This run uses the ASAP7 PDK with modified .lib files. The gates' delay, capacitance and power values were changed, so the results differ from those of the original ASAP7. The other PDK files (.lef, .gds, wire RC) are unchanged.

--- config.mk ---
export PLATFORM = asap7
export DESIGN_NAME = vga_frame_scheduler
export DESIGN_NICKNAME = d
export VERILOG_FILES = /design/src/rtl/vga_pkg.sv /design/src/rtl/vga_frame_scheduler_frame_ticker.sv /design/src/rtl/vga_frame_scheduler.sv
export SDC_FILE = /design/constraint.sdc
export NUM_CORES = 1
export LEC_CHECK = 0
export BUFFER_PORTS_ARGS = -buffer_cell BUFx3_ASAP7_75t_R
export CAP_MARGIN = 20
export CORE_UTILIZATION = 47
export CORNER = TC
export DETAILED_ROUTE_END_ITERATION = 10
export GPL_TIMING_DRIVEN = 0
export PLACE_DENSITY = 0.83
export SLEW_MARGIN = 20
export SYNTH_ARGS = -nofsm -noshare
export SYNTH_HDL_FRONTEND = slang
export SYNTH_HIERARCHICAL = 1
export SYNTH_MINIMUM_KEEP_SIZE = 0
export SYNTH_SLANG_ARGS = --single-unit
export TC_NLDM_LIB_FILES = /design/modified/asap7sc7p5t_AO_RVT_TT_nldm_211120.lib /design/modified/asap7sc7p5t_INVBUF_RVT_TT_nldm_220122.lib /design/modified/asap7sc7p5t_OA_RVT_TT_nldm_211120.lib /design/modified/asap7sc7p5t_SIMPLE_RVT_TT_nldm_211120.lib /design/modified/asap7sc7p5t_SEQ_RVT_TT_nldm_220123.lib
--- constraint.sdc ---
# times in ps, capacitances in fF
create_clock -name pixel_clk -period 180 [get_ports pixel_clk]
set_clock_uncertainty 5 [all_clocks]
set_input_delay 18 -clock pixel_clk [delete_from_list [all_inputs] [get_ports pixel_clk]]
set_output_delay 18 -clock pixel_clk [all_outputs]
set_load 1 [all_outputs]
--- src/rtl/vga_pkg.sv ---
// rtl/vga_pkg.sv - shared VGA timing constants and display-update types
//
// Purpose: constants shared with the VGA timing generator, the scheduler
// FSM state type and the packed display-state bundle handed to pixel_gen.
package vga_pkg;

   // 640x480 @ 60 Hz timing, shared with the VGA timing generator
   localparam int unsigned H_VISIBLE     = 640;
   localparam int unsigned H_FRONT_PORCH = 16;
   localparam int unsigned H_SYNC        = 96;
   localparam int unsigned H_BACK_PORCH  = 48;
   localparam int unsigned V_VISIBLE     = 480;
   localparam int unsigned V_FRONT_PORCH = 10;
   localparam int unsigned V_SYNC        = 2;
   localparam int unsigned V_BACK_PORCH  = 33;

   typedef enum logic [1:0] {
      SCAN,
      OPEN,
      COMMIT,
      DONE
   } sched_state_t;

   typedef struct packed {
      logic [7:0]  destination;
      logic [25:0] people_data;
      logic [1:0]  sim_state;
   } display_state_t;

endpackage

--- src/rtl/vga_frame_scheduler_frame_ticker.sv ---
// rtl/vga_frame_scheduler_frame_ticker.sv - frame-rate timing services
//
// Purpose: detects entry into vertical blanking and keeps the per-frame
// counters used by pixel_gen animation.
// Ports:
//   pixel_clk, reset  clock, asynchronous active-high reset
//   in_blank          current line is a blanking line
//   commit            display update is being committed this cycle
//   vblank_start      one-cycle pulse on the first blanking-line cycle
//   frame_count       frames since reset, wraps at 256
//   blink             toggles every BLINK_FRAMES frames
//   stale_frames      frames since last commit, saturating at STALE_MAX
module frame_ticker
   import vga_pkg::*;
#(
   parameter int unsigned BLINK_FRAMES = 30,
   parameter int unsigned STALE_MAX    = 255
) (
   input  logic       pixel_clk,
   input  logic       reset,
   input  logic       in_blank,
   input  logic       commit,
   output logic       vblank_start,
   output logic [7:0] frame_count,
   output logic       blink,
   output logic [7:0] stale_frames
);

   localparam logic [7:0] BLINK_LAST = 8'(BLINK_FRAMES - 1);
   localparam logic [7:0] STALE_SAT  = 8'(STALE_MAX);

   logic       in_blank_q;
   logic [7:0] blink_cnt;

   // in_blank_q resets high so releasing reset in the middle of blanking
   // does not fake a blank entry.
   assign vblank_start = in_blank & ~in_blank_q;

   always_ff @(posedge pixel_clk or posedge reset) begin
      if (reset) begin
         in_blank_q   <= 1'b1;
         frame_count  <= 8'd0;
         blink        <= 1'b0;
         blink_cnt    <= 8'd0;
         stale_frames <= 8'd0;
      end else begin
         in_blank_q <= in_blank;
         if (vblank_start) begin
            frame_count <= frame_count + 8'd1;
            if (blink_cnt == BLINK_LAST) begin
               blink_cnt <= 8'd0;
               blink     <= ~blink;
            end else begin
               blink_cnt <= blink_cnt + 8'd1;
            end
         end
         // commit comes from COMMIT, which always follows OPEN, so it can
         // never land on the same cycle as vblank_start.
         if (commit) begin
            stale_frames <= 8'd0;
         end else if (vblank_start && (stale_frames != STALE_SAT)) begin
            stale_frames <= stale_frames + 8'd1;
         end
      end
   end

endmodule

--- src/rtl/vga_frame_scheduler.sv ---
// rtl/vga_frame_scheduler.sv - tear-free once-per-frame display update scheduler
//
// Purpose: accepts display-state updates from the simulation core over a
// req/ack handshake and commits at most one per frame, only inside vertical
// blanking, so pixel_gen never sees a half-updated frame.
// Ports:
//   pixel_clk, reset        clock, asynchronous active-high reset
//   vert_count              current line from the VGA timing counter
//   upd_req / upd_ack       level request held until the one-cycle ack
//   upd_destination, upd_people_data, upd_sim_state   requested state
//   disp_destination, disp_people_data, disp_sim_state committed state
//   vblank_start, frame_count, blink, stale_frames    frame timing services
module vga_frame_scheduler
   import vga_pkg::*;
#(
   parameter int unsigned V_VISIBLE    = vga_pkg::V_VISIBLE,
   parameter int unsigned BLINK_FRAMES = 30,
   parameter int unsigned STALE_MAX    = 255
) (
   input  logic        pixel_clk,
   input  logic        reset,
   input  logic [9:0]  vert_count,
   input  logic        upd_req,
   input  logic [7:0]  upd_destination,
   input  logic [25:0] upd_people_data,
   input  logic [1:0]  upd_sim_state,
   output logic        upd_ack,
   output logic [7:0]  disp_destination,
   output logic [25:0] disp_people_data,
   output logic [1:0]  disp_sim_state,
   output logic        vblank_start,
   output logic [7:0]  frame_count,
   output logic        blink,
   output logic [7:0]  stale_frames
);

   localparam logic [9:0] FIRST_BLANK_LINE = 10'(V_VISIBLE);

   sched_state_t   state_q;
   sched_state_t   state_d;
   display_state_t disp_q;
   display_state_t upd_state;
   logic           in_blank;
   logic           commit;

   assign in_blank  = (vert_count >= FIRST_BLANK_LINE);
   assign commit    = (state_q == COMMIT);
   assign upd_state = '{destination: upd_destination,
                        people_data: upd_people_data,
                        sim_state:   upd_sim_state};

   always_ff @(posedge pixel_clk or posedge reset) begin
      if (reset) begin
         state_q <= SCAN;
      end else begin
         state_q <= state_d;
      end
   end

   always_comb begin
      state_d = state_q;
      case (state_q)
         SCAN: begin
            if (vblank_start) begin
               state_d = OPEN;
            end
         end
         OPEN: begin
            // leaving blank wins over a same-cycle request: window missed
            if (!in_blank) begin
               state_d = SCAN;
            end else if (upd_req) begin
               state_d = COMMIT;
            end
         end
         COMMIT: begin
            // The ack is already out, so the latch still happens; an abrupt
            // blank exit only skips DONE.
            state_d = in_blank ? DONE : SCAN;
         end
         DONE: begin
            if (!in_blank) begin
               state_d = SCAN;
            end
         end
         default: state_d = SCAN;
      endcase
   end

   always_ff @(posedge pixel_clk or posedge reset) begin
      if (reset) begin
         disp_q <= '0;
      end else if (commit) begin
         disp_q <= upd_state;
      end
   end

   assign upd_ack          = commit;
   assign disp_destination = disp_q.destination;
   assign disp_people_data = disp_q.people_data;
   assign disp_sim_state   = disp_q.sim_state;

   frame_ticker #(
      .BLINK_FRAMES (BLINK_FRAMES),
      .STALE_MAX    (STALE_MAX)
   ) u_frame_ticker (
      .pixel_clk    (pixel_clk),
      .reset        (reset),
      .in_blank     (in_blank),
      .commit       (commit),
      .vblank_start (vblank_start),
      .frame_count  (frame_count),
      .blink        (blink),
      .stale_frames (stale_frames)
   );

endmodule

--- asap7_excerpts/config.mk ---
# From asap7/config.mk (excerpt)
# A value set with ?= is a default, which the design's own settings replace.
export DONT_USE_CELLS          = *x1p*_ASAP7* *xp*_ASAP7*
export DONT_USE_CELLS          += SDF* ICG*
export IO_PLACER_H             ?= M4
export IO_PLACER_V             ?= M5
export MIN_ROUTING_LAYER       ?= M2
export MIN_CLK_ROUTING_LAYER   ?= M4
export MAX_ROUTING_LAYER       ?= M7
--- asap7_excerpts/tech.lef ---
# From asap7/lef/asap7_tech_1x_201209.lef (excerpt)
LAYER M1
  TYPE ROUTING ;
  DIRECTION VERTICAL ;
  PITCH 0.036 ;
  WIDTH 0.018 ;
END M1
LAYER M2
  TYPE ROUTING ;
  DIRECTION HORIZONTAL ;
  WIDTH 0.018 ;
  PITCH 0.045 0.036 ;
END M2
LAYER M3
  TYPE ROUTING ;
  DIRECTION VERTICAL ;
  PITCH 0.036 ;
  WIDTH 0.018 ;
END M3
LAYER M4
  TYPE ROUTING ;
  DIRECTION HORIZONTAL ;
  PITCH 0.048 ;
  WIDTH 0.024 ;
END M4
LAYER M5
  TYPE ROUTING ;
  DIRECTION VERTICAL ;
  PITCH 0.048 ;
  WIDTH 0.024 ;
END M5
LAYER M6
  TYPE ROUTING ;
  DIRECTION HORIZONTAL ;
  PITCH 0.064 ;
  WIDTH 0.032 ;
END M6
LAYER M7
  TYPE ROUTING ;
  DIRECTION VERTICAL ;
  PITCH 0.064 ;
  WIDTH 0.032 ;
  TYPE ROUTING ;
  DIRECTION VERTICAL ;
END M7
# From asap7/lef/asap7sc7p5t_28_R_1x_220121a.lef (excerpt)
SITE asap7sc7p5t
  CLASS CORE ;
  SIZE 0.054 BY 0.270 ;
END asap7sc7p5t
--- asap7_excerpts/setRC.tcl ---
# From asap7/setRC.tcl (excerpt)
# kohm/um and fF/um, for estimates until the routed wires are extracted.
set_layer_rc -layer M2 -resistance 4.62311E-02 -capacitance 1.84542E-01
set_layer_rc -layer M3 -resistance 3.63251E-02 -capacitance 1.53955E-01
set_layer_rc -layer M4 -resistance 2.03083E-02 -capacitance 1.89434E-01
set_layer_rc -layer M5 -resistance 1.93005E-02 -capacitance 1.71593E-01
set_layer_rc -layer M6 -resistance 1.18619E-02 -capacitance 1.76146E-01
set_layer_rc -layer M7 -resistance 1.25311E-02 -capacitance 1.47030E-01
set_wire_rc -signal -resistance 3.23151E-02 -capacitance 1.73323E-01
set_wire_rc -clock -resistance 5.13971E-02 -capacitance 1.44549E-01
--- asap7_excerpts/modified/cells.lib ---
/* modified .lib: these are not the original PDK's values */
/* An excerpt, not the whole library; the values are the modified ones that the flow read. It holds,
   for a selection of cell families, the type with the most total area after synthesis of the first
   run. Some cells of the worst setup path after layout of the first run are included. Delay tables
   are given for some arcs of that path, cut to the rows and columns near its slews and loads.
   Further tables are examples, with their first few index points only. All files have the units and
   conditions of the first. Other cells, attributes and tables are omitted. */
/* /design/modified/asap7sc7p5t_AO_RVT_TT_nldm_211120.lib (modified) */
library (asap7sc7p5t_AO_RVT_TT_nldm_211120) {
  delay_model : table_lookup;
  capacitive_load_unit (1,ff);
  leakage_power_unit : "1pW";
  time_unit : "1ps";
  voltage_unit : "1V";
  nom_voltage : 0.7;
  lu_table_template (delay_template_7x7_x1) {
    variable_1 : input_net_transition;
    variable_2 : total_output_net_capacitance;
  }
  cell (AOI21x1_ASAP7_75t_R) {
    area : 0.11664;
    leakage_power () {
      value : 73.6362;
    }
    pin (Y) {
      direction : output;
      function : "(!A1 * !B) + (!A2 * !B)";
      timing () {
        related_pin : "A2";
        timing_sense : negative_unate;
        timing_type : combinational;
        cell_rise (delay_template_7x7_x1) {
          index_1 ("10, 20, 40");
          index_2 ("0.36, 0.72");
          values ( \
            "10.9194, 12.4384", \
            "13.3419, 15.1044", \
            "16.7715, 18.9137" \
          );
        }
      }
    }
    pin (A1) {
      direction : input;
      capacitance : 0.967892;
    }
    pin (A2) {
      direction : input;
      capacitance : 0.838061;
    }
    pin (B) {
      direction : input;
      capacitance : 0.986902;
    }
  }
}
/* /design/modified/asap7sc7p5t_INVBUF_RVT_TT_nldm_220122.lib (modified) */
library (asap7sc7p5t_INVBUF_RVT_TT_nldm_211120) {
  lu_table_template (delay_template_7x7_x1) {
    variable_1 : input_net_transition;
    variable_2 : total_output_net_capacitance;
  }
  cell (BUFx3_ASAP7_75t_R) {
    area : 0.08748;
    leakage_power () {
      value : 114.596;
    }
    pin (Y) {
      direction : output;
      function : "A";
    }
    pin (A) {
      direction : input;
      capacitance : 0.459601;
    }
  }
  cell (BUFx6f_ASAP7_75t_R) {
    area : 0.1458;
    pin (Y) {
      direction : output;
      function : "A";
      timing () {
        related_pin : "A";
        timing_sense : positive_unate;
        timing_type : combinational;
        cell_fall (delay_template_7x7_x1) {
          index_1 ("10, 20");
          index_2 ("2.88, 5.76, 11.52");
          values ( \
            "15.3866, 17.3445, 20.6221", \
            "18.4965, 20.4266, 23.7046" \
          );
        }
      }
    }
    pin (A) {
      direction : input;
      capacitance : 0.878095;
    }
  }
  cell (INVx1_ASAP7_75t_R) {
    area : 0.04374;
    leakage_power () {
      value : 26.091;
    }
    pin (Y) {
      direction : output;
      function : "!A";
      timing () {
        related_pin : "A";
        timing_sense : negative_unate;
        timing_type : combinational;
        cell_rise (delay_template_7x7_x1) {
          index_1 ("5, 10");
          index_2 ("0.72, 1.44, 2.88");
          values ( \
            "6.49272, 9.25077, 14.641", \
            "8.1774, 10.9189, 16.2741" \
          );
        }
      }
    }
    pin (A) {
      direction : input;
      capacitance : 0.669522;
    }
  }
}
/* /design/modified/asap7sc7p5t_OA_RVT_TT_nldm_211120.lib (modified) */
library (asap7sc7p5t_OA_RVT_TT_nldm_211120) {
  lu_table_template (delay_template_7x7_x1) {
    variable_1 : input_net_transition;
    variable_2 : total_output_net_capacitance;
  }
  power_lut_template (power_template_7x7_x1) {
    variable_1 : input_transition_time;
    variable_2 : total_output_net_capacitance;
  }
  cell (OA21x2_ASAP7_75t_R) {
    area : 0.10206;
    leakage_power () {
      value : 108.471;
    }
    pin (Y) {
      direction : output;
      function : "(A1 * B) + (A2 * B)";
      timing () {
        related_pin : "A1";
        timing_sense : positive_unate;
        timing_type : combinational;
        cell_rise (delay_template_7x7_x1) {
          index_1 ("5, 10");
          index_2 ("1.44, 2.88, 5.76");
          values ( \
            "19.9832, 23.4771, 29.5413", \
            "21.424, 24.9156, 30.9723" \
          );
        }
      }
      internal_power () {
        related_pin : "B";
        when : "(!A1 * A2)";
        rise_power (power_template_7x7_x1) {
          index_1 ("5, 10, 20");
          index_2 ("1.44, 2.88, 5.76");
          values ( \
            "0.199093, 0.208714, 0.218476", \
            "0.194849, 0.20418, 0.214191", \
            "0.190052, 0.194372, 0.205245" \
          );
        }
      }
    }
    pin (A1) {
      direction : input;
      capacitance : 0.432654;
    }
    pin (A2) {
      direction : input;
      capacitance : 0.456215;
    }
    pin (B) {
      direction : input;
      capacitance : 0.44667;
    }
  }
}
/* /design/modified/asap7sc7p5t_SIMPLE_RVT_TT_nldm_211120.lib (modified) */
library (asap7sc7p5t_SIMPLE_RVT_TT_nldm_211120) {
  lu_table_template (delay_template_7x7_x1) {
    variable_1 : input_net_transition;
    variable_2 : total_output_net_capacitance;
  }
  power_lut_template (power_template_7x7_x1) {
    variable_1 : input_transition_time;
    variable_2 : total_output_net_capacitance;
  }
  cell (AND2x2_ASAP7_75t_R) {
    area : 0.08748;
    leakage_power () {
      value : 164.765;
    }
    pin (Y) {
      direction : output;
      function : "(A * B)";
      timing () {
        related_pin : "A";
        timing_sense : positive_unate;
        timing_type : combinational;
        cell_rise (delay_template_7x7_x1) {
          index_1 ("5, 10, 20");
          index_2 ("1.44, 2.88, 5.76");
          values ( \
            "12.5578, 14.8735, 18.8967", \
            "13.3406, 15.6493, 19.688", \
            "14.8325, 17.1372, 21.1656" \
          );
        }
      }
    }
    pin (A) {
      direction : input;
      capacitance : 0.425327;
    }
    pin (B) {
      direction : input;
      capacitance : 0.463163;
    }
  }
  cell (NAND2x1_ASAP7_75t_R) {
    area : 0.08748;
    leakage_power () {
      value : 96.7096;
    }
    pin (Y) {
      direction : output;
      function : "(!A) + (!B)";
      timing () {
        related_pin : "A";
        timing_sense : negative_unate;
        timing_type : combinational;
        cell_rise (delay_template_7x7_x1) {
          index_1 ("5, 10, 20");
          index_2 ("0.72, 1.44, 2.88");
          values ( \
            "6.12249, 7.87137, 11.2825", \
            "7.13457, 8.94086, 12.3406", \
            "9.29291, 11.0652, 14.507" \
          );
        }
      }
    }
    pin (A) {
      direction : input;
      capacitance : 0.762441;
    }
    pin (B) {
      direction : input;
      capacitance : 0.762555;
    }
  }
  cell (NOR2x1_ASAP7_75t_R) {
    area : 0.08748;
    leakage_power () {
      value : 71.3946;
    }
    pin (Y) {
      direction : output;
      function : "(!A * !B)";
      timing () {
        related_pin : "A";
        timing_sense : negative_unate;
        timing_type : combinational;
        cell_rise (delay_template_7x7_x1) {
          index_1 ("5, 10, 20");
          index_2 ("0.72, 1.44, 2.88");
          values ( \
            "8.9263, 11.6247, 16.9406", \
            "10.3724, 13.0921, 18.4357", \
            "12.6685, 15.6948, 21.067" \
          );
        }
      }
    }
    pin (A) {
      direction : input;
      capacitance : 0.901224;
    }
    pin (B) {
      direction : input;
      capacitance : 0.915462;
    }
  }
  cell (OR2x2_ASAP7_75t_R) {
    area : 0.08748;
    pin (Y) {
      direction : output;
      function : "(A) + (B)";
      timing () {
        related_pin : "A";
        timing_sense : positive_unate;
        timing_type : combinational;
        cell_fall (delay_template_7x7_x1) {
          index_1 ("5, 10, 20, 40");
          index_2 ("1.44, 2.88, 5.76");
          values ( \
            "20.4968, 23.5184, 28.5135", \
            "21.7065, 24.7192, 29.7265", \
            "23.9971, 27.0116, 32.0156", \
            "28.0869, 31.1268, 36.1859" \
          );
        }
      }
    }
    pin (A) {
      direction : input;
      capacitance : 0.425642;
    }
    pin (B) {
      direction : input;
      capacitance : 0.437442;
    }
  }
  cell (OR3x1_ASAP7_75t_R) {
    area : 0.08748;
    leakage_power () {
      value : 62.2355;
    }
    pin (Y) {
      direction : output;
      function : "(A) + (B) + (C)";
      internal_power () {
        related_pin : "C";
        rise_power (power_template_7x7_x1) {
          index_1 ("5, 10");
          index_2 ("0.72, 1.44, 2.88");
          values ( \
            "0.102394, 0.106678, 0.110375", \
            "0.098619, 0.102823, 0.10719" \
          );
        }
      }
    }
    pin (A) {
      direction : input;
      capacitance : 0.496868;
    }
    pin (B) {
      direction : input;
      capacitance : 0.464572;
    }
    pin (C) {
      direction : input;
      capacitance : 0.464812;
    }
  }
  cell (OR4x1_ASAP7_75t_R) {
    area : 0.10206;
    pin (Y) {
      direction : output;
      function : "(A) + (B) + (C) + (D)";
      timing () {
        related_pin : "A";
        timing_sense : positive_unate;
        timing_type : combinational;
        cell_fall (delay_template_7x7_x1) {
          index_1 ("5, 10, 20, 40");
          index_2 ("0.72, 1.44, 2.88");
          values ( \
            "27.9476, 31.5409, 37.33", \
            "28.6391, 32.2204, 38.0377", \
            "30.6896, 34.2789, 40.0732", \
            "35.7343, 39.2982, 45.0471" \
          );
        }
      }
      timing () {
        related_pin : "B";
        timing_sense : positive_unate;
        timing_type : combinational;
        cell_fall (delay_template_7x7_x1) {
          index_1 ("5, 10, 20");
          index_2 ("1.44, 2.88");
          values ( \
            "33.7975, 39.6163", \
            "34.7019, 40.5056", \
            "36.6117, 42.4148" \
          );
        }
      }
    }
    pin (A) {
      direction : input;
      capacitance : 0.500787;
    }
    pin (B) {
      direction : input;
      capacitance : 0.463558;
    }
    pin (C) {
      direction : input;
      capacitance : 0.460133;
    }
    pin (D) {
      direction : input;
      capacitance : 0.476475;
    }
  }
  cell (TIEHIx1_ASAP7_75t_R) {
    area : 0.04374;
    leakage_power () {
      value : 0.5261;
    }
    pin (H) {
      direction : output;
      function : "1";
    }
  }
  cell (XNOR2x2_ASAP7_75t_R) {
    area : 0.16038;
    leakage_power () {
      value : 250.729;
    }
    pin (Y) {
      direction : output;
      function : "(A * B) + (!A * !B)";
      timing () {
        related_pin : "A";
        timing_sense : positive_unate;
        timing_type : combinational;
        when : "B";
        cell_rise (delay_template_7x7_x1) {
          index_1 ("5, 10, 20");
          index_2 ("1.44, 2.88");
          values ( \
            "20.3331, 23.7646", \
            "21.4052, 24.8363", \
            "23.4927, 26.9123" \
          );
        }
      }
    }
    pin (A) {
      direction : input;
      capacitance : 0.778124;
    }
    pin (B) {
      direction : input;
      capacitance : 0.752278;
    }
  }
}
/* /design/modified/asap7sc7p5t_SEQ_RVT_TT_nldm_220123.lib (modified) */
library (asap7sc7p5t_SEQ_RVT_TT_nldm_220123) {
  lu_table_template (delay_template_7x7) {
    variable_1 : input_net_transition;
    variable_2 : total_output_net_capacitance;
  }
  power_lut_template (passive_power_template_7x1) {
    variable_1 : input_transition_time;
  }
  cell (DFFASRHQNx1_ASAP7_75t_R) {
    area : 0.37908;
    leakage_power () {
      value : 282.784;
    }
    pin (QN) {
      direction : output;
      function : "IQN";
      timing () {
        related_pin : "CLK";
        timing_sense : non_unate;
        timing_type : rising_edge;
        cell_fall (delay_template_7x7) {
          index_1 ("20, 40");
          index_2 ("0.72, 1.44");
          values ( \
            "39.5958, 43.6197", \
            "43.4998, 47.5285" \
          );
        }
      }
    }
    pin (CLK) {
      direction : input;
      capacitance : 0.421238;
      internal_power () {
        when : "(!D * !RESETN * !SETN * !QN)";
        rise_power (passive_power_template_7x1) {
          index_1 ("5, 10, 20");
          values ( \
            "0.307066, 0.303724, 0.298112" \
          );
        }
      }
    }
    pin (D) {
      direction : input;
      capacitance : 0.511128;
    }
    pin (RESETN) {
      direction : input;
      capacitance : 0.673209;
    }
    pin (SETN) {
      direction : input;
      capacitance : 0.9823;
    }
    ff (IQN,IQNN) {
      clear : "!SETN";
      clocked_on : "CLK";
      next_state : "!D";
      preset : "!RESETN";
    }
  }
}
Results with the modified .lib:
* Cells and area after synthesis of the first run, for the excerpt's cell types
Instances and area:
- DFFASRHQNx1 | count 64, total area 24.261 sq um
- OA21x2 | count 37, total area 3.776 sq um
- OR3x1 | count 42, total area 3.674 sq um
- INVx1 | count 62, total area 2.712 sq um
- XNOR2x2 | count 8, total area 1.283 sq um
- OR4x1 | count 10, total area 1.021 sq um
- BUFx3 | count 8, total area 0.700 sq um
- AOI21x1 | count 4, total area 0.467 sq um
- AND2x2 | count 5, total area 0.437 sq um
- NOR2x1 | count 4, total area 0.350 sq um
- OR2x2 | count 4, total area 0.350 sq um
- BUFx6f | count 2, total area 0.292 sq um
- NAND2x1 | count 3, total area 0.262 sq um
- TIEHIx1 | count 2, total area 0.087 sq um
- other types (13) | count 38, total area 4.155 sq um
- all cells | count 293, total area 43.827 sq um

* Worst setup path after layout of the first run, arc by arc
Extracted parasitics: loads include the wires, and delays are computed at the effective capacitance, not at the whole load.
Launch: kind register to register, clock arrival at the launching flip-flop 47.8 ps
Arcs:
- DFFASRHQNx1 | arc CLK -> QN, edge in and out rise -> fall, input wire delay 0.0 ps, slew at the input 24.6 ps, load capacitance 0.99 fF, cell delay 42.0 ps
- BUFx6f | arc A -> Y, edge in and out fall -> fall, input wire delay 0.1 ps, slew at the input 16.1 ps, load capacitance 3.61 fF, cell delay 17.6 ps
- OR4x1 | arc B -> Y, edge in and out fall -> fall, input wire delay 0.5 ps, slew at the input 8.1 ps, load capacitance 1.69 fF, cell delay 35.3 ps
- OR2x2 | arc A -> Y, edge in and out fall -> fall, input wire delay 0.2 ps, slew at the input 18.7 ps, load capacitance 1.88 fF, cell delay 24.5 ps
- OR4x1 | arc A -> Y, edge in and out fall -> fall, input wire delay 0.2 ps, slew at the input 11.3 ps, load capacitance 1.06 fF, cell delay 30.5 ps
- AOI21x1 | arc A2 -> Y, edge in and out fall -> rise, input wire delay 0.1 ps, slew at the input 14.5 ps, load capacitance 0.61 fF, cell delay 13.1 ps
At the end point: arrival time 212.1 ps, data required time 210.4 ps, setup slack -1.6 ps

Results with the modified .lib:
==> impl_metrics.yaml, run 1 <==
timing:
  min_period_over_period: 1.009
  setup_total_negative_slack_ps: -1.614
  worst_slew_pin_slew_ps: 192.6
  slew_viol_final: 0
  worst_slew_margin_rel: 0.3981
  min_period_ps: 181.6
  number_of_hold_slack_violations_in_the_final_timing_report: 1
  finalWorstSetupSlack_ps: -1.614
  setup-violations-final: 1
  final.hold.worst_slack_ps: -0.3460
  fmax_ghz: 5.506
  rsz0062_at_grt: "true"
clock_network:
  tritoncts_num_sinks: 64
  h-tree-depth: 3
  numCtsBuffers: 9
  clk_pin_slew_ps: 25
  ctsRootBufferMaster: "BUFx2_ASAP7_75t_R"
  largest_buffer_count_on_any_clock_path: 2
  cts_tree: "done"
  worst_skew_pair_later_pin_latency_ps: 49
setup_path:
  timing.setup.critical_path_class: "reg -> reg"
  worst-path-max-fanout: 5
  r2r-end: "u_frame_ticker/stale_frames[7]$_DFFE_PP0P_"
  worstReg2RegStart: "u_frame_ticker/stale_frames[1]$_DFFE_PP0P_"
  endpoint_kind: "flip-flop"
  required_ps: 210
  r2r.worst_path.cells: 5
  setup.reg_to_reg.worst_slack_ps: -2
  cp.arrival_ps: 212
  cp-start-kind: "flip-flop"
global_route:
  gr-total-overflow: 0
  grt_pass1_vias: 3284
  grt_first_pass_wirelength_um: 1492
  grt_max_degree: 39
  grt.total_usage: 0.08498
pwr:
  irDropWorstVdd_v: 0.01081
  internal-power_mw: 1.634
  combinationalPowerShare: 0.476
  power_switching_share: 0.2512
  power_switching_mw: 0.5483
  p_leak_nw: 33.69
  pwr-share-seq: 0.400
  power.density_nw_per_um2: 34950
  clock_power_share: 0.124
yosys:
  synthesis.area_um2: 43.83
  syn-instance-count: 293
  syn_avg_cell_area_um2: 0.1496
  yosys_warnings: 33
  synth.area.top_cells: "DFFASRHQNx1_ASAP7_75t_R, OA21x2_ASAP7_75t_R, OR3x1_ASAP7_75t_R"
  synth_seq_area_share: 0.5536
  netlist.top_cell.by_area: "DFFASRHQNx1_ASAP7_75t_R"
  yosysUniqueCellTypes: 27
  synth_top_area_share: 0.5536
  yosys_register_bits: 64
place:
  dpl.hpwl_um: 684
  portBuffers: 98
  gp_congestion: 0.5378
  dp_slack_ps: -21.41
  dp_cells: 523
route:
  detail-route-antenna-nets: 0
  routed_via_density: 5.973
  wire_per_inst_um: 1.679
  number_of_optimization_iterations_in_the_first_detailed_route_pass: 4
  remaining_drc_errors: 0
  drt_iter0_drc: 88
  totalWireLength_um: 984
  num_vias: 3500
die:
  die_height_um: 11.66
  boundaryPins: 104
  floorplan.die_area_um2: 135.9
  core_region_area_um2: 90.83
  start_util: 0.4825
  die_w_um: 11.66
  fp-row-count: 35
cells_and_area:
  nets: 561
  layout.filler_cells: 481
  synthToLayoutAreaGrowth_pct: 42.52
  layout-drive-gt1-share: 0.4748
  register_area_um2: 24.26
  post_layout_cell_count: 586
  multi_input_comb_area_um2: 15.13
  num_antenna_cells: 0
min_path:
  worst_hold_path_type: "in -> async"
run_status:
  outcome: "finished with violations"
  violated_checks: "negative hold slack, negative setup slack"
flow_run:
  maxCapViolations: 0
cells in the final DEF, fill, tap and decap left out:
cell type / n
INVx3_ASAP7_75t_R: 1
OA21x2_ASAP7_75t_R: 37
NOR2x1_ASAP7_75t_R: 4
XOR2x2_ASAP7_75t_R: 4
OA211x2_ASAP7_75t_R: 2
NAND2x1_ASAP7_75t_R: 2
NAND2x2_ASAP7_75t_R: 1
BUFx4f_ASAP7_75t_R: 1
BUFx6f_ASAP7_75t_R: 7
AOI21x1_ASAP7_75t_R: 4
BUFx2_ASAP7_75t_R: 49
AO32x1_ASAP7_75t_R: 1
OR3x1_ASAP7_75t_R: 42
DFFASRHQNx1_ASAP7_75t_R: 64
AND2x4_ASAP7_75t_R: 1
XNOR2x1_ASAP7_75t_R: 1
AOI211x1_ASAP7_75t_R: 2
AO21x1_ASAP7_75t_R: 5
INVx1_ASAP7_75t_R: 59
AND4x1_ASAP7_75t_R: 3
BUFx3_ASAP7_75t_R: 119
NOR3x1_ASAP7_75t_R: 2
AND3x1_ASAP7_75t_R: 4
TIEHIx1_ASAP7_75t_R: 64
BUFx4_ASAP7_75t_R: 1
INVx2_ASAP7_75t_R: 6
XNOR2x2_ASAP7_75t_R: 8
OR4x1_ASAP7_75t_R: 10
OR2x2_ASAP7_75t_R: 4
AND2x2_ASAP7_75t_R: 4
OAI21x1_ASAP7_75t_R: 4
critical path: stages, from the launching register on:
cell	delay (ps)
DFFASRHQNx1_ASAP7_75t_R	42
BUFx6f_ASAP7_75t_R	18
OR4x1_ASAP7_75t_R	35
OR2x2_ASAP7_75t_R	25
OR4x1_ASAP7_75t_R	31
AOI21x1_ASAP7_75t_R	13
through the flow:
stage	utilization	hold WS [ps]	power, mW	instance area [µm²]
detailed placement	0.6318	40.83	1.824	57.39
CTS	0.6618	0.3757	2.122	60.11
global route	0.6876	0.3934	2.247	62.46
finish	0.6876	-0.3460	2.183	62.46
global placement	0.6316	40.19	1.811	57.37
floorplan	-	34.82	1.422	46.76
flip-flops by register name (all words and copies together) (netlist names):
| register | cells |
|---|---|
| disp_destination | 8 |
| disp_people_data | 26 |
| disp_sim_state | 2 |
| state_q | 2 |
| u_frame_ticker/blink | 1 |
| u_frame_ticker/blink_cnt | 8 |
| u_frame_ticker/frame_count | 8 |
| u_frame_ticker/in_blank_q | 1 |
| u_frame_ticker/stale_frames | 8 |
per-layer routing:
metal | wire [µm] | track usage
M2 | 339 | 0.1756
M3 | 496 | 0.1731
M4 | 82 | 0.02572
M5 | 66 | 0.04346
M6 | 0 | 0
M7 | 0 | 0
final cells by class:
type / count / area share
timing repair buffer: 147 / 0.1979
tie: 64 / 0.04482
clock buffer: 12 / 0.01681
buffer: 18 / 0.02894
tap: 70 / 0.03268
multi-input combinational: 145 / 0.2423
inverter: 63 / 0.04505
clock inverter: 3 / 0.003035
sequential: 64 / 0.3884
timing repair:
item | CTS | global route
setup buffers | 4 | 9
hold buffers | 16 | 20
setup endpoints to repair | 5 | 11
endpoints found under the hold margin | 16 | 20
resized for setup | 2 | 5
pin swaps | 4 | 4
how the worst max path moves through the flow:
| stage | startpoint | to | slack [ps] | depth (start not counted) |
|---|---|---|---|---|
| after floorplan | vert_count[6] | u_frame_ticker/blink_cnt[7]$_DFFE_PP0P_ | -6 | 8 |
| final | u_frame_ticker/stale_frames[1]$_DFFE_PP0P_ | u_frame_ticker/stale_frames[7]$_DFFE_PP0P_ | -2 | 5 |
| after CTS | u_frame_ticker/stale_frames[0]$_DFFE_PP0P_ | u_frame_ticker/stale_frames[7]$_DFFE_PP0P_ | -2 | 5 |
| after detailed placement | vert_count[6] | u_frame_ticker/blink_cnt[7]$_DFFE_PP0P_ | -21 | 9 |
| after global routing | u_frame_ticker/stale_frames[1]$_DFFE_PP0P_ | u_frame_ticker/stale_frames[7]$_DFFE_PP0P_ | -4 | 5 |
| after global placement | vert_count[6] | u_frame_ticker/blink_cnt[7]$_DFFE_PP0P_ | -21 | 9 |
Yosys cell counts, drive strengths merged:
master	count
AND4	3
AO21	5
TIEHI	2
OA211	2
NOR3	2
OR2	4
OA21	37
BUF	19
OR4	10
AND3	4
AO32	1
DFFASRHQN	64
AOI211	2
XNOR2	9
NOR2	4
OR3	42
AND2	5
NAND2	3
OAI21	4
XOR2	4
AOI21	4
INV	63
power groups by stage:
stage	logic (mW)	registers (mW)	clock network [mW]
2_1_floorplan	0.543	0.880	0
3_3_place_gp	0.921	0.890	0
3_5_place_dp	0.929	0.895	0
4_1_cts	0.974	0.875	0.273
5_1_grt	1.08	0.882	0.285
6_report	1.04	0.873	0.272
logic make-up after synthesis:
logic type / synth area share
AOI/OAI and AO/OA: 0.1334
DFF: 0.5536
other: 0.001996
and+or+nand+nor: 0.1613
buffers and inverters: 0.1018
xor gates and xnor gates: 0.04790
No activity file was read; power rests on OpenSTA's default activity.
==> run 2: changes to the inputs <==
--- a/config.mk
+++ b/config.mk
@@ -7,11 +7,11 @@
 export LEC_CHECK = 0
 export BUFFER_PORTS_ARGS = -buffer_cell BUFx3_ASAP7_75t_R
 export CAP_MARGIN = 20
-export CORE_UTILIZATION = 47
+export CORE_UTILIZATION = 50
 export CORNER = TC
 export DETAILED_ROUTE_END_ITERATION = 10
 export GPL_TIMING_DRIVEN = 0
-export PLACE_DENSITY = 0.83
+export PLACE_DENSITY = 0.84
 export SLEW_MARGIN = 20
 export SYNTH_ARGS = -nofsm -noshare
 export SYNTH_HDL_FRONTEND = slang
==> constraint.sdc (replaced) <==
# times in ps, capacitances in fF
create_clock -name pixel_clk -period 230 [get_ports pixel_clk]
set_clock_uncertainty 5 [all_clocks]
set_input_delay 46 -clock pixel_clk [delete_from_list [all_inputs] [get_ports pixel_clk]]
set_output_delay 46 -clock pixel_clk [all_outputs]
set_load 1 [all_outputs]
Results with the modified .lib:
==> run 2 against run 1 <==
Against the previous run:
- the flow now finishes without violations
- power fell by 24%
- flip-flop and latch count did not move
- via count fell by 8.1%
- final cell count fell by 8.7%
- design area fell by 6.4%
- critical path type is now in -> out
- largest cell class unchanged
==> impl_metrics.yaml, run 2 (synthesized netlist as in run 1, its figures left out) <==
clock_network:
  tritoncts_num_sinks: 64
  worst_skew_pair_later_pin_latency_ps: 47
  ctsRootBufferMaster: "BUFx2_ASAP7_75t_R"
  h-tree-depth: 3
  numCtsBuffers: 9
  clk_pin_slew_ps: 24
  largest_buffer_count_on_any_clock_path: 2
  post_cts_resize_count: 0
  cts_tree: "done"
setup_path:
  required_ps: 179
  timing.setup.critical_path_class: "in -> out"
  worst-path-max-fanout: 8
  r2r.worst_path.cells: 6
  cp.arrival_ps: 166
  endpoint_kind: "primary output"
  cp-start-kind: "input pin"
  worstReg2RegStart: "state_q[1]$_DFFE_PP0P_"
  setup.reg_to_reg.worst_slack_ps: 34
  r2r-end: "u_frame_ticker/stale_frames[2]$_DFFE_PP0P_"
route:
  num_vias: 3215
  drt_iter0_drc: 74
  number_of_optimization_iterations_in_the_first_detailed_route_pass: 3
  wl_m4_um: 106
  routed_via_density: 6.009
  wirelength_m2_um: 315
  detail-route-antenna-nets: 0
  totalWireLength_um: 885
  remaining_drc_errors: 0
  wire_per_inst_um: 1.654
  route.m3.wl_um: 411
cells_and_area:
  postLayoutCoreUtil: 0.6859
  layout.cells.most_common_list: "BUFx3_ASAP7_75t_R, DFFASRHQNx1_ASAP7_75t_R, TIEHIx1_ASAP7_75t_R"
  largest_register_ffs: 26
  num_antenna_cells: 0
  nets: 512
  layout-drive-gt1-share: 0.4133
  synthToLayoutAreaGrowth_pct: 33.43
  mostFrequentLayoutCell: "BUFx3_ASAP7_75t_R"
die:
  die_w_um: 11.36
  core_region_area_um2: 85.26
  boundaryPins: 104
  die_height_um: 11.36
  fp-row-count: 34
  start_util: 0.5140
  floorplan.die_area_um2: 129.1
timing:
  rsz0062_at_grt: "false"
  min_period_ps: 216.9
  setup_total_negative_slack_ps: 0
  worst_slew_pin_slew_ps: 196.7
  number_of_hold_slack_violations_in_the_final_timing_report: 0
  fmax_ghz: 4.611
  slew_viol_final: 0
  setup-violations-final: 0
  worst_slew_margin_rel: 0.3855
  min_period_over_period: 0.9429
global_route:
  grt_pass1_vias: 3137
  grt.total_usage: 0.08726
  gr-total-overflow: 0
  grt_first_pass_wirelength_um: 1437
  grt_max_degree: 39
place:
  dpl.hpwl_um: 688.6
  portBuffers: 98
  gp_congestion: 0.5434
flow_run:
  maxCapViolations: 0
pwr:
  power.density_nw_per_um2: 28290
  p_leak_nw: 31.07
  irDropWorstVdd_v: 0.008577
min_path:
  worst_hold_path_type: "in -> reg"
  holdCritStartpoint: "upd_req"
  holdPathEnd: "state_q[1]$_DFFE_PP0P_"
  timing.hold.worst_path_depth: 3
run_status:
  outcome: "finished clean"
## run 2: cell types whose count changed in the layout (fill, tap and decap cells not counted)
| cell | delta |
|---|---|
| BUFx2_ASAP7_75t_R | -32 |
| NAND2x1_ASAP7_75t_R | +1 |
| BUFx16f_ASAP7_75t_R | +1 |
| INVx2_ASAP7_75t_R | -3 |
| BUFx3_ASAP7_75t_R | -14 |
| BUFx4_ASAP7_75t_R | +1 |
| BUFx6f_ASAP7_75t_R | -4 |
| INVx1_ASAP7_75t_R | +2 |
| AND2x4_ASAP7_75t_R | -1 |
| AND2x2_ASAP7_75t_R | +1 |
| NAND2x2_ASAP7_75t_R | -1 |
## run 2: area by class of cell
| type | instances | area (µm²) |
|---|---|---|
| Clock buffer | 13 | 1.327 |
| Buffer | 18 | 1.604 |
| Tie cell | 64 | 2.799 |
| Timing Repair Buffer | 98 | 8.573 |
| Clock inverter | 2 | 0.1312 |
| Inverter | 63 | 2.785 |
| Tap cell | 68 | 1.983 |
| Sequential cell | 64 | 24.26 |
| Multi-Input combinational cell | 145 | 15.02 |
| Fill cell | 434 | 26.78 |
## run 2: routing by layer
metal / GRT usage / vias to the layer above / share of wire
M7: 0 / - / 0
M6: 0 / 0 / 0
M5: 0.03907 / 0 / 0.059
M4: 0.03290 / 64 / 0.12
M3: 0.1644 / 206 / 0.46
M2: 0.1961 / 1739 / 0.36
M1: - / 1206 / -
## run 2: where the power goes
group	switching, mW	internal (mW)
sequential	0.0749	0.611
clock	0.101	0.144
combinational	0.233	0.490
## run 2: worst max-delay path by stage
stage / startpoint / end / slack [ps] / cells past startpoint
4_1_cts: state_q[1]$_DFFE_PP0P_ / upd_ack / 7 / 4
6_report: vert_count[6] / vblank_start / 13 / 7
3_5_place_dp: vert_count[6] / u_frame_ticker/blink_cnt[7]$_DFFE_PP0P_ / -15 / 9
2_1_floorplan: vert_count[6] / u_frame_ticker/blink_cnt[7]$_DFFE_PP0P_ / 4 / 8
3_3_place_gp: vert_count[6] / u_frame_ticker/blink_cnt[7]$_DFFE_PP0P_ / -13 / 9
5_1_grt: vert_count[6] / vblank_start / 10 / 7
## run 2: stage by stage
step	instance area (µm²)	power, mW	hold WS [ps]	worst slack (ps)	std cells
after floorplan	46.54	1.110	38.54	3.501	355
after global placement	57.10	1.414	40.80	-12.74	521
after detailed placement	57.11	1.424	41.80	-14.56	521
after CTS	58.57	1.662	24.81	7.247	536
after global routing	58.48	1.707	22.22	10.07	535
final	58.48	1.654	25.99	13.14	535
## run 2: timing repair
action | CTS | global route
setup endpoints to repair | 0 | 1
hold buffers | 0 | 0
setup buffers | 0 | 0
## run 2: critical path, cell delays in order
cell,delay [ps]
BUFx3_ASAP7_75t_R,11
AND4x1_ASAP7_75t_R,18
OR2x2_ASAP7_75t_R,16
BUFx6f_ASAP7_75t_R,13
NAND2x1_ASAP7_75t_R,7
INVx1_ASAP7_75t_R,29
BUFx3_ASAP7_75t_R,24
==> run 3: changes to the inputs <==
==> constraint.sdc (replaced) <==
# times in ps, capacitances in fF
create_clock -name pixel_clk -period 230 [get_ports pixel_clk]
set_clock_uncertainty 5 [all_clocks]
set_input_delay 34.5 -clock pixel_clk [delete_from_list [all_inputs] [get_ports pixel_clk]]
set_output_delay 34.5 -clock pixel_clk [all_outputs]
set_load 1 [all_outputs]
Results with the modified .lib:
==> run 3 against run 2 <==
Against the previous run:
- sequential power is essentially flat
- via count rose by 1.4%
- worst setup slack better by 7.3 ps
- critical endpoint is now upd_ack
- combinational power is essentially flat
- clock power about the same
- design area up 0.15%
- largest power group unchanged
- non-clock buffer count is 1 higher
- routed wire length is 0.56% higher
- hold slack worse by 12 ps
- register-to-register slack worse by 12 ps
==> impl_metrics.yaml, run 3 (synthesized netlist as in run 1, its figures left out) <==
run_status:
  outcome: "finished clean"
pwr:
  p_leak_nw: 31.16
  power.density_nw_per_um2: 28280
  power_mw: 1.656
  combinationalPowerShare: 0.437
  internal-power_mw: 1.246
  pwr-share-seq: 0.414
  irDropWorstVdd_v: 0.008588
  power_switching_mw: 0.4099
  clock_power_share: 0.148
  power_switching_share: 0.2475
route:
  remaining_drc_errors: 0
  detail-route-antenna-nets: 0
  totalWireLength_um: 890
  wl_m4_um: 109
  wire_per_inst_um: 1.660
  wirelength_m2_um: 313
  num_vias: 3260
  number_of_optimization_iterations_in_the_first_detailed_route_pass: 3
  route.m3.wl_um: 414
  routed_via_density: 6.082
  drt_iter0_drc: 74
clock_network:
  clk_pin_slew_ps: 25
  numCtsBuffers: 9
  post_cts_resize_count: 0
  hold_buffers: 0
  worst_skew_pair_later_pin_latency_ps: 47
  cts_tree: "done"
  post_cts.repair.setup_buffers: 0
  h-tree-depth: 3
  tritoncts_num_sinks: 64
  ctsRootBufferMaster: "BUFx2_ASAP7_75t_R"
  largest_buffer_count_on_any_clock_path: 2
cells_and_area:
  register_area_um2: 24.26
  layout.cells.most_common_list: "BUFx3_ASAP7_75t_R, DFFASRHQNx1_ASAP7_75t_R, TIEHIx1_ASAP7_75t_R"
  num_antenna_cells: 0
  mostFrequentLayoutCell: "BUFx3_ASAP7_75t_R"
  synthToLayoutAreaGrowth_pct: 33.63
  layout.filler_cells: 436
  largest_register_ffs: 26
  layout-drive-gt1-share: 0.4145
  nets: 513
  multi_input_comb_area_um2: 15.02
place:
  gp_congestion: 0.5434
  portBuffers: 98
  dpl.hpwl_um: 688.6
min_path:
  worst_hold_path_type: "in -> reg"
die:
  boundaryPins: 104
  die_w_um: 11.36
  die_height_um: 11.36
  core_region_area_um2: 85.26
  floorplan.die_area_um2: 129.1
  fp-row-count: 34
  start_util: 0.5140
flow_run:
  maxCapViolations: 0
setup_path:
  path_buf_inv: 3
  cp-start-kind: "flip-flop"
  critical_path.top_delay_family: "buffers and inverters"
  cp.arrival_ps: 170
  timing.setup.critical_path_class: "reg -> out"
  crit_path_top_delay_cell: "DFFASRHQNx1_ASAP7_75t_R"
  cp_slowest_stage_delay_ps: 46
  endpoint_kind: "primary output"
  worst-path-max-fanout: 11
  required_ps: 191
  crit_top_cell: "BUFx3_ASAP7_75t_R"
  worst_path_cell_chain: "INVx1 > AND2x2 > BUFx3 > BUFx3"
timing:
  min_period_over_period: 0.9112
  min_period_ps: 209.6
  slew_viol_final: 0
  fmax_ghz: 4.772
  setup-violations-final: 0
  number_of_hold_slack_violations_in_the_final_timing_report: 0
  setup_total_negative_slack_ps: 0
  worst_slew_margin_rel: 0.3820
  rsz0062_at_grt: "false"
  worst_slew_pin_slew_ps: 197.8
global_route:
  grt_max_degree: 39
  gr-total-overflow: 0
  grt.total_usage: 0.08726
  grt_pass1_vias: 3137
  grt_first_pass_wirelength_um: 1437
## run 3: worst reg2reg max path, stage delays in order (launching register included)
cell and delay [ps]:
DFFASRHQNx1_ASAP7_75t_R 46, INVx1_ASAP7_75t_R 13, AND2x2_ASAP7_75t_R 20, BUFx3_ASAP7_75t_R 25
BUFx2_ASAP7_75t_R 29, INVx1_ASAP7_75t_R 15, OA211x2_ASAP7_75t_R 37, BUFx2_ASAP7_75t_R 17
## run 3: metrics by stage
step | worst slack [ps] | std cells | hold slack (ps) | cell area, µm² | utilization
2_1_floorplan | 15.00 | 355 | 38.54 | 46.54 | -
3_3_place_gp | -1.235 | 521 | 40.80 | 57.10 | 0.6696
3_5_place_dp | -3.058 | 521 | 41.80 | 57.11 | 0.6698
4_1_cts | 18.75 | 536 | 13.31 | 58.57 | 0.6869
5_1_grt | 10.49 | 536 | 10.72 | 58.57 | 0.6869
6_report | 20.43 | 536 | 14.20 | 58.57 | 0.6869
## run 3: final timing paths
path	startpoint	end	slack [ps]	cells after the start
hold reg to reg	u_frame_ticker/stale_frames[7]$_DFFE_PP0P_	u_frame_ticker/stale_frames[7]$_DFFE_PP0P_	41	1
setup / recovery	state_q[1]$_DFFE_PP0P_	upd_ack	20	4
setup reg to reg	state_q[1]$_DFFE_PP0P_	u_frame_ticker/stale_frames[2]$_DFFE_PP0P_	22	7
max in group asynchronous	reset	u_frame_ticker/in_blank_q$_DFF_PP1_	119	2
min in group asynchronous	reset	disp_destination[5]$_DFFE_PP0P_	18	2
hold / removal	upd_req	state_q[1]$_DFFE_PP0P_	14	3
## run 3: layout make-up
| class | instances | share of cell area |
|---|---|---|
| inverters | 63 | 0.04755 |
| well taps | 68 | 0.03386 |
| tie cells | 64 | 0.04780 |
| clock inverters | 2 | 0.002240 |
| repair buffers | 98 | 0.1464 |
| flip-flops and latches | 64 | 0.4142 |
| plain buffers | 19 | 0.02888 |
| multi-input cells | 145 | 0.2564 |
| clock buffers | 13 | 0.02265 |
## run 3: per-layer routing
layer	GRT usage	up-vias	part of all wire
M7	0	-	0
M2	0.1961	1773	0.35
M3	0.1644	215	0.47
M1	-	1208	-
M4	0.03290	64	0.12
M5	0.03907	0	0.058
M6	0	0	0
## run 3: power groups by stage
stage               Clock (mW)  Combinational (mW)  Sequential [mW]
finish                   0.246               0.724            0.686
CTS                      0.247               0.728            0.687
global placement             0               0.718            0.696
global route             0.258               0.755            0.695
floorplan                    0               0.421            0.688
detailed placement           0               0.726            0.698
